**src/rtl/pi_sample_sequencer.sv**
```systemverilog
// rtl/pi_sample_sequencer.sv - Monte-Carlo pi sample sequencer: clears a square pixel region, then plots accepted random samples
//
// Ports:
//   clk                 single clock, rising edge
//   reset               synchronous, active-low
//   start, stop         one-cycle command pulses (start wins over stop)
//   sample_tick         one-cycle pulse, rand_x/rand_y hold a new sample
//   rand_x, rand_y      9-bit random coordinates
//   is_inside           combinational circle test of the current wr_x/wr_y
//   wr_x, wr_y, wr_data, wr_en   registered pixel memory write port
//   busy, done          status (busy in CLEAR/RUN, done in DONE)
//   hits, total         inside-circle count and accepted-sample count
module pi_sample_sequencer #(
    parameter int SIDE         = 480,
    parameter int SAMPLE_LIMIT = 65535
) (
    input  logic        clk,
    input  logic        reset,
    input  logic        start,
    input  logic        stop,
    input  logic        sample_tick,
    input  logic [8:0]  rand_x,
    input  logic [8:0]  rand_y,
    input  logic        is_inside,
    output logic [9:0]  wr_x,
    output logic [9:0]  wr_y,
    output logic        wr_data,
    output logic        wr_en,
    output logic        busy,
    output logic        done,
    output logic [15:0] hits,
    output logic [15:0] total
);

    localparam logic [1:0] IDLE  = 2'd0;
    localparam logic [1:0] CLEAR = 2'd1;
    localparam logic [1:0] RUN   = 2'd2;
    localparam logic [1:0] DONE  = 2'd3;

    localparam logic [9:0]  SIDE_W  = 10'(SIDE);
    localparam logic [9:0]  SIDE_M1 = 10'(SIDE - 1);
    localparam logic [15:0] LIMIT   = 16'(SAMPLE_LIMIT);

    logic [1:0]  state, state_nx;
    logic [9:0]  x_nx, y_nx;
    logic        data_nx, en_nx;
    logic [15:0] hits_nx, total_nx;
    logic        tick_ok;
    logic        last_sample;

    assign tick_ok = sample_tick && ({1'b0, rand_x} < SIDE_W) && ({1'b0, rand_y} < SIDE_W);

    // In RUN, wr_en only ever marks a sample write, so it doubles as the
    // "count this cycle" flag; is_inside refers to the address on the bus now.
    assign last_sample = wr_en && (total + 16'd1 == LIMIT);

    always_comb begin
        state_nx = state;
        x_nx     = wr_x;
        y_nx     = wr_y;
        data_nx  = wr_data;
        en_nx    = 1'b0;
        hits_nx  = hits;
        total_nx = total;
        if (start) begin
            state_nx = CLEAR;
            x_nx     = 10'd0;
            y_nx     = 10'd0;
            data_nx  = 1'b0;
            en_nx    = 1'b1;
            hits_nx  = 16'd0;
            total_nx = 16'd0;
        end else begin
            case (state)
                CLEAR: begin
                    if (stop) begin
                        state_nx = IDLE;
                    end else if (wr_x == SIDE_M1 && wr_y == SIDE_M1) begin
                        // last pixel is being written now; address holds into RUN
                        state_nx = RUN;
                    end else begin
                        en_nx = 1'b1;
                        if (wr_x == SIDE_M1) begin
                            x_nx = 10'd0;
                            y_nx = wr_y + 10'd1;
                        end else begin
                            x_nx = wr_x + 10'd1;
                        end
                    end
                end
                RUN: begin
                    if (stop) begin
                        state_nx = IDLE;
                    end else begin
                        if (wr_en) begin
                            total_nx = total + 16'd1;
                            hits_nx  = hits + {15'd0, is_inside};
                        end
                        if (last_sample) begin
                            state_nx = DONE;
                        end else if (tick_ok) begin
                            en_nx   = 1'b1;
                            x_nx    = {1'b0, rand_x};
                            y_nx    = {1'b0, rand_y};
                            data_nx = 1'b1;
                        end
                    end
                end
                default: ;
            endcase
        end
    end

    always_ff @(posedge clk) begin
        if (!reset) begin
            state   <= IDLE;
            wr_x    <= 10'd0;
            wr_y    <= 10'd0;
            wr_data <= 1'b0;
            wr_en   <= 1'b0;
            busy    <= 1'b0;
            done    <= 1'b0;
            hits    <= 16'd0;
            total   <= 16'd0;
        end else begin
            state   <= state_nx;
            wr_x    <= x_nx;
            wr_y    <= y_nx;
            wr_data <= data_nx;
            wr_en   <= en_nx;
            busy    <= (state_nx == CLEAR) || (state_nx == RUN);
            done    <= (state_nx == DONE);
            hits    <= hits_nx;
            total   <= total_nx;
        end
    end

endmodule

```
**config.mk**
```make
export PLATFORM = ihp-sg13g2
export DESIGN_NAME = pi_sample_sequencer
export DESIGN_NICKNAME = d
export VERILOG_FILES = /design/src/rtl/pi_sample_sequencer.sv
export SDC_FILE = /design/constraint.sdc
export NUM_CORES = 1
export LEC_CHECK = 0
export BUFFER_PORTS_ARGS = -buffer_cell sg13g2_buf_2
export CAP_MARGIN = 25
export CORE_ASPECT_RATIO = 1.1
export CORE_MARGIN = 17
export CORE_UTILIZATION = 59
export DETAILED_ROUTE_END_ITERATION = 10
export PLACE_DENSITY = 0.89
export SLEW_MARGIN = 20
export SYNTH_ARGS = -nofsm -noshare
export SYNTH_HDL_FRONTEND = slang
export SYNTH_SLANG_ARGS = --single-unit
```
**constraint.sdc**
```tcl
create_clock -name clk -period 3.1 [get_ports clk]
set_clock_uncertainty 0.15 [all_clocks]
set_input_delay 0.62 -clock clk [delete_from_list [all_inputs] [get_ports clk]]
set_output_delay 0.62 -clock clk [all_outputs]
set_load 0.1 [all_outputs]
```
# Yosys cells after proc, flatten, opt, wreduce, memory -nomap -nowiden
# Cells that the tools add are included.
[word_totals]
ff_bits = 58
output_inout_bits = 56
word_cells = 70
[classes]
add_sub_neg = 4
magnitude_cmp = 2
eq_ne = 14
mux = 27
bitwise_logic = 3
n_reduce_logical = 11
[op_table]
columns = ["cell", "n"]
rows = [
  ["$mux 10", 12],
  ["$pmux 10 s2", 2],
  ["$add 10x1->10 const B", 2],
  ["$eq 10x9->1 const B", 2],
  ["$lt 9x9->1 const B", 2],
  ["$add 16x1->16", 1],
  ["$add 16x1->16 const B", 1],
  ["$eq 16x16->1 const B", 1],
  ["$ne 2x2->1 const B", 6],
  ["$mux 2", 5],
  ["$reduce_and 7->1", 1],
  ["$eq 2x2->1 const B", 3],
  ["$mux 1", 6],
  ["$reduce_and 6->1", 1],
  ["$eq 2x1->1 const B", 2],
  ["$logic_and 1x1->1", 4],
  ["$pmux 2 s2", 1],
  ["$reduce_and 4->1", 1],
  ["$not 1->1", 3],
  ["$reduce_and 3->1", 1],
  ["$pmux 1 s2", 1],
  ["$reduce_bool 2->1", 1],
  ["$reduce_or 2->1", 1],
  ["$logic_or 1x1->1", 1],
]

# Depth between registers and ports, before layout
# Gate-level depths: netlist (run 1).
[logic_depth]
depth_word = 9
mapped_depth = 9
depth_no_buf = 6

# Worst setup path before layout (run 1)
# No wires, ideal clock.
[synth_path]
path_type = "input to register"
start = "input is_inside"
end = "register hits[15]"
arrival_ns = 1.790
slack_ns = 1.042
cell_stages = 6
path_cell_list = "nand4_1 -> nor4_2 -> nand4_1 -> nor3_2 -> nand4_1 -> mux2_1"
[synth_via]
elab_chain_len = 1
[synth_lines]
columns = ["item", "line_no", "text"]
rows = [
  ["start, declared", "24", "input logic is_inside,"],
  ["$add 16x1->16", "97", "hits_nx = hits + {15'd0, is_inside};"],
  ["end signal, assigned", "133", "hits <= hits_nx;"],
  ["end, declared", "31", "output logic [15:0] hits,"],
]
# No other way between the ends.
# A chain may end at the register's enable or synchronous reset.

# Final worst setup path (run 1)
[layout_path]
start = "register wr_x[6]"
end = "register wr_x[9]"
[layout_via]
elab_chain_len = 5
elab_cells_between_ends = 9
[layout_lines]
columns = ["item", "line_no", "text"]
rows = [
  ["start, declared", "25", "output logic [9:0] wr_x,"],
  ["start signal, assigned", "127", "wr_x <= x_nx;"],
  ["$add 10x1->10 or $eq 10x9->1 (tied branches)", "87, 78, 83", ""],
  ["$mux 10", "83", "if (wr_x == SIDE_M1) begin"],
  ["$mux 10", "78", "end else if (wr_x == SIDE_M1 && wr_y == SIDE_M1) begin"],
  ["$mux 10", "76", "if (stop) begin"],
  ["$pmux 10 s2", "74", "case (state)"],
]
# Several ways; a longest one is shown, not always the timed one. The select of a mux whose other input is x is not followed.

==> results.py, run 1 <==
metrics = {
    "layout": {
        "nFillCells": 429,
        "finalNetCount": 571,
        "syn_to_final_growth_pct": 26.4,
        "utilization_pct": 77.9,
        "drive_above_1_share_pct": 18.5,
        "diodes": 0,
    },
    "sta": {
        "setup_viol": 0,
        "rsz0062_at_grt": "no",
        "max_freq_mhz": 484,
        "relSlewSlack_pct": 84.9,
        "drv_fanout": 1,
        "hold_viol": 0,
        "worst_pin_slew_ns": 0.379,
        "setup_tns_ns": 0,
        "maxSlewViolCount": 0,
        "period_share_pct": 66.7,
        "period_minus_slack_ns": 2.07,
    },
    "logic_synthesis": {
        "yosysWarningCount": 1,
        "netlist_area_um2": 6010,
        "ys.flop_type": "dfrbpq_1",
        "ys_types": 31,
        "avgSynthCellArea_um2": 15.5,
        "synthCells": 388,
        "ys_ff_latch": 58,
        "ys_seq_area_share_pct": 47.3,
    },
    "route": {
        "via_per_inst": 5.76,
        "firstDrtPassIters": 4,
        "vias": 3173,
        "final_antenna_net_count": 0,
        "drc_errors": 0,
        "first_iter_violations": 322,
        "wl_per_cell_um": 22.0,
        "routed_wl_um": 12100,
    },
    "place": {
        "dp_hpwl_um": 9380,
        "gp_congestion": 0.515,
        "numPortBuffers": 79,
    },
    "setup_path": {
        "critPathBufInv": 2,
        "path_class": "flop to flop",
        "cp_top_family": "simple AND/OR/NAND/NOR gates",
        "cp.arrival_ns": 2.12,
        "cp_cell_sequence": "nand2_1 -> nor4_2 -> nand3_1 -> a22oi_1 -> buf_1 -> buf_1 -> or4_1 -> a21oi_1",
        "cp_max_fo": 8,
        "slowest_stage": "a22oi_1",
        "required_ns": 3.15,
        "crit_path_start_kind": "flop",
        "endpoint_kind": "flop",
        "crit_path_frequent_cell": "buf_1",
        "critPathMaxStageDelay_ns": 0.30,
    },
    "floorplanning": {
        "die_w_um": 130,
        "rows": 27,
        "die-area_um2": 18200,
        "pin_count": 80,
        "core_area_um2": 9750,
        "die_h_um": 140,
        "initial_utilization_pct": 61.6,
        "tap_cells": 0,
    },
    "clock_tree": {
        "clk_pin_slew_ns": 0.03,
        "clock-sinks": 58,
        "ctsHoldBuffers": 0,
        "post-cts-setup-buffers": 0,
        "cts_resized": 0,
        "cts-root-buf": "buf_4",
        "cts_buffer_depth": 2,
        "htreeDepth": 4,
        "cts_buffers": 17,
        "clk_latency_ns": 0.33,
        "cts_tree": "done",
    },
    "grt": {
        "grt_max_degree": 17,
        "antenna_found_initial": 0,
        "grt_overflow": 0,
        "grt_pass1_vias": 3061,
        "grt_pass1_wl_um": 19200,
        "grt_use_total_pct": 9.35,
    },
    "outcome": {
        "violations": "max-fanout violations",
        "status": "finished, violations left",
    },
    "power": {
        "power_leakage_uw": 0.175,
        "powerDensity_nw_per_um2": 222,
        "ir_worst_vdd_uv": 2090,
    },
    "run": {
        "cap_violations": 0,
    },
    "min_path": {
        "hold_path.class": "flop to flop",
    },
}
## registers in the layout, summed over array words and instances (netlist names)
| signal | count |
|---|---|
| total | 16 |
| wr_y | 10 |
| busy | 1 |
| done | 1 |
| wr_x | 10 |
| hits | 16 |
| state | 2 |
| wr_en | 1 |
| wr_data | 1 |
## routing by layer
metal	GRT usage (%)	routed length [um]	vias to the layer above	share of wire, %
Metal3	13.1	4870	124	40
Metal5	0	0	-	0
Metal4	0.497	684	0	5.6
Metal1	-	-	1656	-
Metal2	25.7	6580	1393	54
## cells in the final DEF, fill, tap and decap left out
cell type,synthesis,routed
a22oi_1,8,8
nor4_1,5,5
inv_1,15,21
nor4_2,3,3
buf_4,0,1
or4_1,3,3
xor2_1,12,12
nor2_1,53,53
dfrbpq_1,58,58
or3_1,8,8
and2_1,16,16
and4_1,3,3
nor3_2,1,1
mux2_1,4,4
a221oi_1,1,1
nand3_1,9,9
nand2_1,25,25
buf_1,19,23
nor3_1,6,6
and3_1,1,1
nand4_1,17,17
buf_8,0,16
a21oi_1,31,31
nand2b_2,1,1
or2_1,5,5
buf_2,0,79
nand2b_1,8,8
o21ai_1,38,38
and3_2,1,1
nor2b_1,10,10
xnor2_1,16,16
a21o_1,7,7
tiehi,1,58
nand3b_1,3,3
## cells in the mapped netlist, types with 4 or more instances
| library cell | count | area [um^2] |
|---|---|---|
| or3_1 | 8 | 102 |
| and2_1 | 16 | 145 |
| a22oi_1 | 8 | 86.8 |
| o21ai_1 | 38 | 345 |
| a21oi_1 | 31 | 281 |
| xor2_1 | 12 | 174 |
| nor4_1 | 5 | 54.4 |
| buf_1 | 19 | 138 |
| inv_1 | 15 | 81.6 |
| nor2b_1 | 10 | 90.7 |
| dfrbpq_1 | 58 | 2840 |
| nor3_1 | 6 | 54.4 |
| nor2_1 | 53 | 385 |
| nand3_1 | 9 | 81.6 |
| nand2_1 | 25 | 181 |
| xnor2_1 | 16 | 232 |
| nand2b_1 | 8 | 72.6 |
| a21o_1 | 7 | 88.9 |
| or2_1 | 5 | 45.4 |
| mux2_1 | 4 | 72.6 |
| nand4_1 | 17 | 185 |
## power breakdown
group	internal, uW	switching (uW)	total [uW]
sequential	1020	2.10	1020
combinational	17.5	41.0	58.5
clock	394	218	612
## metrics by stage
step | instances | hold WS, ns | area, um^2 | power (uW) | setup slack, ns
finish | 551 | 0.156 | 7590 | 1690 | 1.03
floorplan | 445 | 0.172 | 6420 | 1060 | 1.04
global placement | 528 | 0.138 | 7170 | 1080 | 0.909
global route | 551 | 0.193 | 7590 | 1730 | 0.832
CTS | 551 | 0.158 | 7590 | 1690 | 1.06
detailed placement | 528 | 0.151 | 7170 | 1080 | 0.788
## cell families (layout without fill, tap and decap cells)
family	count (synthesis)	count (layout)	share of synthesized area (%)
flip-flops	58	58	47.3
AO/OA/AOI/OAI	85	85	13.6
other	1	58	0.121
XOR/XNOR	28	28	6.77
buffers and inverters	34	140	3.65
multiplexers	4	4	1.21
AND/OR/NAND/NOR	178	178	27.4
## layout make-up
| class | count | area [um^2] | area share (%) |
|---|---|---|---|
| Multi-Input combinational cell | 295 | 2940 | 38.7 |
| Clock buffer | 17 | 392 | 5.16 |
| Tie cell | 58 | 421 | 5.54 |
| Sequential cell | 58 | 2840 | 37.4 |
| Timing Repair Buffer | 102 | 884 | 11.6 |
| Clock inverter | 6 | 32.7 | 0.430 |
| Inverter | 15 | 81.6 | 1.08 |
## tightest hold or removal path, delay by kind of cell (launching register included)
kind             cells  cell delay, ns
flip-flops           1            0.18
AND/OR/NAND/NOR      1            0.04
AO/OA/AOI/OAI        1            0.05
## path summary, 6_finish.rpt
check	from	endpoint	slack [ns]	depth (start not counted)
setup / recovery	wr_x[6]$_SDFFE_PP0P_	wr_x[9]$_SDFFE_PP0P_	1.03	8
hold reg to reg	wr_data$_SDFFE_PP0P_	wr_data$_SDFFE_PP0P_	0.16	2
setup reg to reg	wr_x[6]$_SDFFE_PP0P_	wr_x[9]$_SDFFE_PP0P_	1.03	8
hold / removal	wr_data$_SDFFE_PP0P_	wr_data$_SDFFE_PP0P_	0.16	2
No activity file was read; power rests on OpenSTA's default activity.
==> inputs of run 2 (changes only) <==
Settings changed: CORE_UTILIZATION 59 to 50, PLACE_DENSITY 0.89 to 0.8.
Clock period 3.1 ns to 1.9 ns, I/O delays scaled along.
==> run 2 against run 1 <==
  * The run still ends with max-fanout violations unresolved
  * Critical endpoint is now wr_y[6]$_SDFFE_PP0P_
  * Sequential cell count did not move
  * Critical path depth stayed put
  * Die area rose by 13%
  * Core utilization decreased by 10 points
  * Sequential share of layout area down 0.58 points
  * Global-route usage fell by 0.74 points
  * Clock power increased by 78%
  * Clock-buffer cell count increased by 9
  * Worst hold slack got worse by 0.086 ns
  * Fmax increased by 19%
==> results.py, run 2 (synthesis results as in run 1) <==
metrics = {
    "outcome": {
        "status": "finished, violations left",
        "violations": "max-fanout violations",
    },
    "sta": {
        "maxSlewViolCount": 0,
        "max_freq_mhz": 575,
        "drv_fanout": 1,
        "period_share_pct": 91.6,
        "worst_slack_ns": 0.160,
        "rsz0062_at_grt": "no",
        "relSlewSlack_pct": 84.5,
        "worst_pin_slew_ns": 0.389,
        "hold_viol": 0,
        "setup_tns_ns": 0,
        "period_minus_slack_ns": 1.74,
        "setup_viol": 0,
    },
    "setup_path": {
        "path_class": "flop to flop",
        "required_ns": 1.96,
        "crit_path_start_kind": "flop",
        "cp.arrival_ns": 1.80,
        "endpoint_kind": "flop",
        "critPathMaxStageDelay_ns": 0.26,
        "cp_cell_sequence": "nand4_1 -> nor4_1 -> nand3_1 -> a22oi_1 -> buf_2 -> buf_1 -> or3_1 -> a21oi_1",
        "cp_max_fo": 8,
        "slowest_stage": "nor4_1",
    },
    "clock_tree": {
        "cts-root-buf": "buf_4",
        "cts_tree": "done",
        "htreeDepth": 4,
        "clock-sinks": 58,
        "cts_buffers": 17,
        "clk_pin_slew_ns": 0.03,
        "cts_buffer_depth": 2,
        "clk_latency_ns": 0.34,
    },
    "layout": {
        "regArea_um2": 2850,
        "nFillCells": 561,
        "mostFrequentLayoutCell": "buf_2",
        "syn_to_final_growth_pct": 28.8,
        "finalNetCount": 580,
        "drive_above_1_share_pct": 19.3,
        "layout_common_cells": "buf_2 (82), tiehi (58), nor2_1 (53), dfrbpq_1 (53)",
        "utilization_pct": 67.8,
        "diodes": 0,
        "multi_input_area_um2": 2940,
        "reg_top3": "hits: 16 flops, total: 16 flops",
    },
    "grt": {
        "grt_pass1_vias": 3198,
        "grt_pass1_wl_um": 20000,
        "antenna_found_initial": 0,
        "grt_use_total_pct": 8.61,
        "grt_overflow": 0,
        "grt_max_degree": 17,
    },
    "route": {
        "vias": 3168,
        "via_per_inst": 5.57,
        "wl_per_cell_um": 21.6,
        "routed_wl_um": 12300,
        "final_antenna_net_count": 0,
        "firstDrtPassIters": 4,
        "first_iter_violations": 270,
        "drc_errors": 0,
    },
    "floorplanning": {
        "initial_utilization_pct": 52.6,
        "core_area_um2": 11400,
        "rows": 29,
        "die-area_um2": 20600,
        "die_w_um": 139,
        "pin_count": 80,
        "tap_cells": 0,
        "die_h_um": 149,
    },
    "power": {
        "power_leakage_uw": 0.271,
        "powerDensity_nw_per_um2": 368,
        "ir_worst_vdd_uv": 5380,
    },
    "place": {
        "numPortBuffers": 79,
        "dp_hpwl_um": 9550,
        "gp_congestion": 0.510,
        "place_ws_ns": 0.171,
    },
    "min_path": {
        "hold_path.class": "input pin to flop",
    },
    "run": {
        "cap_violations": 0,
    },
}
## run 2: final cells by class
| class | instances | share of cell area [%] |
|---|---|---|
| tie cells | 58 | 5.44 |
| repair buffers | 111 | 12.3 |
| multi-input cells | 295 | 38.0 |
| clock inverters | 6 | 0.422 |
| inverters | 15 | 1.06 |
| clock buffers | 26 | 5.91 |
| flip-flops and latches | 58 | 36.8 |
## run 2: worst max-delay path: cells and delay by family, from the launching register on
kind	cells	cell delay (ns)
AO/OA/AOI/OAI	2	0.19
buffers and inverters	2	0.32
flip-flops	1	0.24
AND/OR/NAND/NOR	4	0.72
## run 2: final timing paths
check	start	endpoint	slack (ns)	depth (start not counted)
worst max-delay path	wr_y[2]$_SDFFE_PP0P_	wr_y[6]$_SDFFE_PP0P_	0.16	8
worst min-delay path	reset	wr_en$_SDFF_PN0_	0.07	2
worst max register to register	wr_y[2]$_SDFFE_PP0P_	wr_y[6]$_SDFFE_PP0P_	0.16	8
worst min register to register	wr_data$_SDFFE_PP0P_	wr_data$_SDFFE_PP0P_	0.16	2
## run 2: metal layers
| layer | vias up | wire length (um) | track usage [%] |
|---|---|---|---|
| Metal1 | 1676 | - | - |
| Metal2 | 1423 | 6710 | 23.6 |
| Metal3 | 69 | 5190 | 12.3 |
| Metal4 | 0 | 397 | 0.115 |
| Metal5 | - | 0 | 0 |
## run 2: stage by stage
| step | std cells | hold WS (ns) | cell area, um^2 | power [uW] |
|---|---|---|---|---|
| after floorplan | 445 | 0.172 | 6430 | 1730 |
| after global placement | 536 | 0.146 | 7240 | 1770 |
| after detailed placement | 536 | 0.155 | 7240 | 1770 |
| after CTS | 568 | 0.0573 | 7730 | 2850 |
| after global routing | 569 | 0.0456 | 7740 | 2940 |
| final | 569 | 0.0695 | 7740 | 2840 |
## run 2: timing repair
item                                    in CTS  in global routing
setup buffers                                0                  1
resized for setup                            0                  0
hold buffers                                 0                  0
endpoints found under the setup margin       0                 10
## run 2: power by group
part / total, uW / switching (uW) / internal (uW)
sequential: 1660 / 2.80 / 1660
clock: 1090 / 391 / 696
combinational: 96.8 / 67.2 / 29.5
==> inputs of run 3 (changes only) <==
--- a/config.mk
+++ b/config.mk
@@ -13,4 +13,3 @@
 export DETAILED_ROUTE_END_ITERATION = 10
-export PLACE_DENSITY = 0.8
-export SLEW_MARGIN = 20
+export PLACE_DENSITY = 0.78
 export SYNTH_ARGS = -nofsm -noshare
==> constraint.sdc (replaced) <==
create_clock -name clk -period 1.9 [get_ports clk]
set_clock_uncertainty 0.15 [all_clocks]
set_input_delay 0.19 -clock clk [delete_from_list [all_inputs] [get_ports clk]]
set_output_delay 0.19 -clock clk [all_outputs]
set_load 0.1 [all_outputs]
==> run 3 against run 2 <==
  * The flow still finishes with violations (max-fanout violations)
  * Combinational power up 13%
  * Clock power about the same
  * Clock-buffer cell count unchanged
  * Register-to-register slack about the same
  * Die area unchanged
  * Sequential cell count unchanged
  * Sequential power about the same
  * Worst setup slack worse by 0.010 ns
  * Critical path type unchanged
  * Highest routed layer unchanged
==> results.py, run 3 (synthesis results as in run 1) <==
metrics = {
    "setup_path": {
        "crit_path_start_kind": "flop",
        "cp.arrival_ns": 1.80,
        "reg2reg_from": "wr_x[6]$_SDFFE_PP0P_",
        "timing.rr.end": "wr_y[0]$_SDFFE_PP0P_",
        "required_ns": 1.95,
        "endpoint_kind": "flop",
        "rrSetupSlack_ns": 0.15,
        "worst-r2r-cell-count": 8,
        "cp_max_fo": 8,
        "path_class": "flop to flop",
    },
    "layout": {
        "mostFrequentLayoutCell": "buf_2",
        "nFillCells": 561,
        "finalNetCount": 589,
        "diodes": 0,
        "syn_to_final_growth_pct": 31.7,
        "layout_common_cells": "buf_2 (85), tiehi (58), nor2_1 (53), dfrbpq_1 (53), o21ai_1 (38)",
        "utilization_pct": 69.3,
        "drive_above_1_share_pct": 19.7,
        "reg_top3": "hits: 16 flops, total: 16 flops",
    },
    "floorplanning": {
        "rows": 29,
        "pin_count": 80,
        "initial_utilization_pct": 52.6,
        "tap_cells": 0,
        "core_area_um2": 11400,
        "die-area_um2": 20600,
        "die_h_um": 149,
        "die_w_um": 139,
    },
    "grt": {
        "grt_pass1_vias": 3189,
        "grt_pass1_wl_um": 19500,
        "grt_max_degree": 17,
        "grt_overflow": 0,
        "grt_use_total_pct": 8.36,
        "antenna_found_initial": 0,
    },
    "power": {
        "swShare_pct": 15.9,
        "ir_worst_vdd_uv": 4030,
        "pwr-share-clk_pct": 37.8,
        "power_frac_seq_pct": 58.4,
        "power_leakage_uw": 0.262,
        "powerDensity_nw_per_um2": 360,
        "p_switching_uw": 452,
        "internal_power_uw": 2390,
        "combPwrFrac_pct": 3.8,
    },
    "sta": {
        "maxSlewViolCount": 0,
        "rsz0062_at_grt": "no",
        "hold_viol": 0,
        "setup_viol": 0,
        "max_freq_mhz": 571,
        "worst_pin_slew_ns": 0.353,
        "setup_tns_ns": 0,
        "relSlewSlack_pct": 85.9,
        "period_minus_slack_ns": 1.75,
        "period_share_pct": 92.1,
        "drv_fanout": 1,
    },
    "min_path": {
        "worstHoldStart": "rand_y[8]",
        "hold_path.class": "input pin to flop",
        "hold_depth": 5,
        "min_to": "wr_y[8]$_SDFFE_PP0P_",
    },
    "route": {
        "wl_metal3_um": 5120,
        "drc_errors": 0,
        "final_antenna_net_count": 0,
        "wl_per_cell_um": 21.2,
        "wl_metal2_um": 6780,
        "routed_wl_um": 12200,
        "via_per_inst": 5.48,
        "first_iter_violations": 219,
        "vias": 3166,
        "firstDrtPassIters": 4,
        "wl_metal4_um": 330,
    },
    "place": {
        "gp_congestion": 0.525,
        "numPortBuffers": 79,
        "dp_hpwl_um": 9410,
    },
    "clock_tree": {
        "cts_tree": "done",
        "cts_buffers": 17,
        "clk_latency_ns": 0.33,
        "clk_pin_slew_ns": 0.03,
        "htreeDepth": 4,
        "cts-root-buf": "buf_4",
        "clock-sinks": 58,
        "cts_buffer_depth": 2,
    },
    "run": {
        "cap_violations": 0,
    },
    "outcome": {
        "violations": "max-fanout violations",
        "status": "finished, violations left",
    },
}
==> run 3: cell types whose count changed in the layout (fill, tap and decap cells not counted) <==
cell / change
nor4_1: -1
buf_2: +3
dlygate4sd3_1: +10
nor4_2: +1
buf_1: -4
==> run 3: power by group through the flow <==
stage                     clock network, uW  registers, uW  logic, uW
final                                  1080           1660        109
after global routing                   1160           1660        119
after CTS                              1100           1660        107
after detailed placement                  0           1680       93.8
after global placement                    0           1680       91.5
after floorplan                           0           1690       44.7
==> run 3: layout make-up <==
class	count	area, um^2	area share, %
timing repair buffer	120	1120	14.1
tie	58	421	5.32
sequential	58	2850	36.0
inverter	15	81.6	1.03
clock buffer	26	457	5.78
multi-input combinational	295	2950	37.3
clock inverter	6	32.7	0.413
==> run 3: through the flow <==
step / setup slack, ns / instance area, um^2 / instances / hold slack, ns / power, uW
after floorplan: 0.00657 / 6430 / 445 / 0.127 / 1730
after detailed placement: 0.152 / 7230 / 534 / 0.132 / 1770
after global routing: 0.0341 / 7910 / 578 / 0.00258 / 2930
after global placement: 0.224 / 7230 / 534 / 0.127 / 1770
final: 0.150 / 7910 / 578 / 0.0139 / 2850
after CTS: 0.118 / 7880 / 576 / 0.00405 / 2860
==> run 3: worst max path at each step <==
| stage | cells after the start | slack [ns] | from | endpoint |
|---|---|---|---|---|
| 6_report | 8 | 0.15 | wr_x[6]$_SDFFE_PP0P_ | wr_y[0]$_SDFFE_PP0P_ |
| 5_1_grt | 8 | 0.03 | wr_y[0]$_SDFFE_PP0P_ | wr_x[8]$_SDFFE_PP0P_ |
| 4_1_cts | 8 | 0.12 | wr_y[0]$_SDFFE_PP0P_ | wr_y[0]$_SDFFE_PP0P_ |
| 3_5_place_dp | 8 | 0.15 | wr_y[0]$_SDFFE_PP0P_ | wr_y[0]$_SDFFE_PP0P_ |
| 3_3_place_gp | 8 | 0.22 | total[3]$_SDFFE_PP0P_ | wr_y[4]$_SDFFE_PP0P_ |
| 2_1_floorplan | 9 | 0.007 | wr_x[1]$_SDFFE_PP0P_ | wr_y[0]$_SDFFE_PP0P_ |
==> run 3: layer usage <==
| metal | part of all wire, % | vias to the layer above | global-route usage (%) |
|---|---|---|---|
| Metal5 | 0 | - | 0 |
| Metal4 | 2.7 | 0 | 0 |
| Metal2 | 55 | 1401 | 23.2 |
| Metal1 | - | 1695 | - |
| Metal3 | 42 | 70 | 11.8 |
==> run 3: what timing repair did <==
action,CTS,global route
endpoints found under the setup margin,0,14
hold buffers,10,0
gates resized for setup,0,1
setup buffers,0,2
hold endpoints to repair,12,0
==> run 3: critical path, cell delays in order (launching register included) <==
cell and delay (ns):
dfrbpq_1 0.25, nand2_1 0.15, nor4_2 0.22, nand3_1 0.18, a22oi_1 0.12, buf_1 0.15, buf_1 0.19, o21ai_1 0.12
a21oi_1 0.10
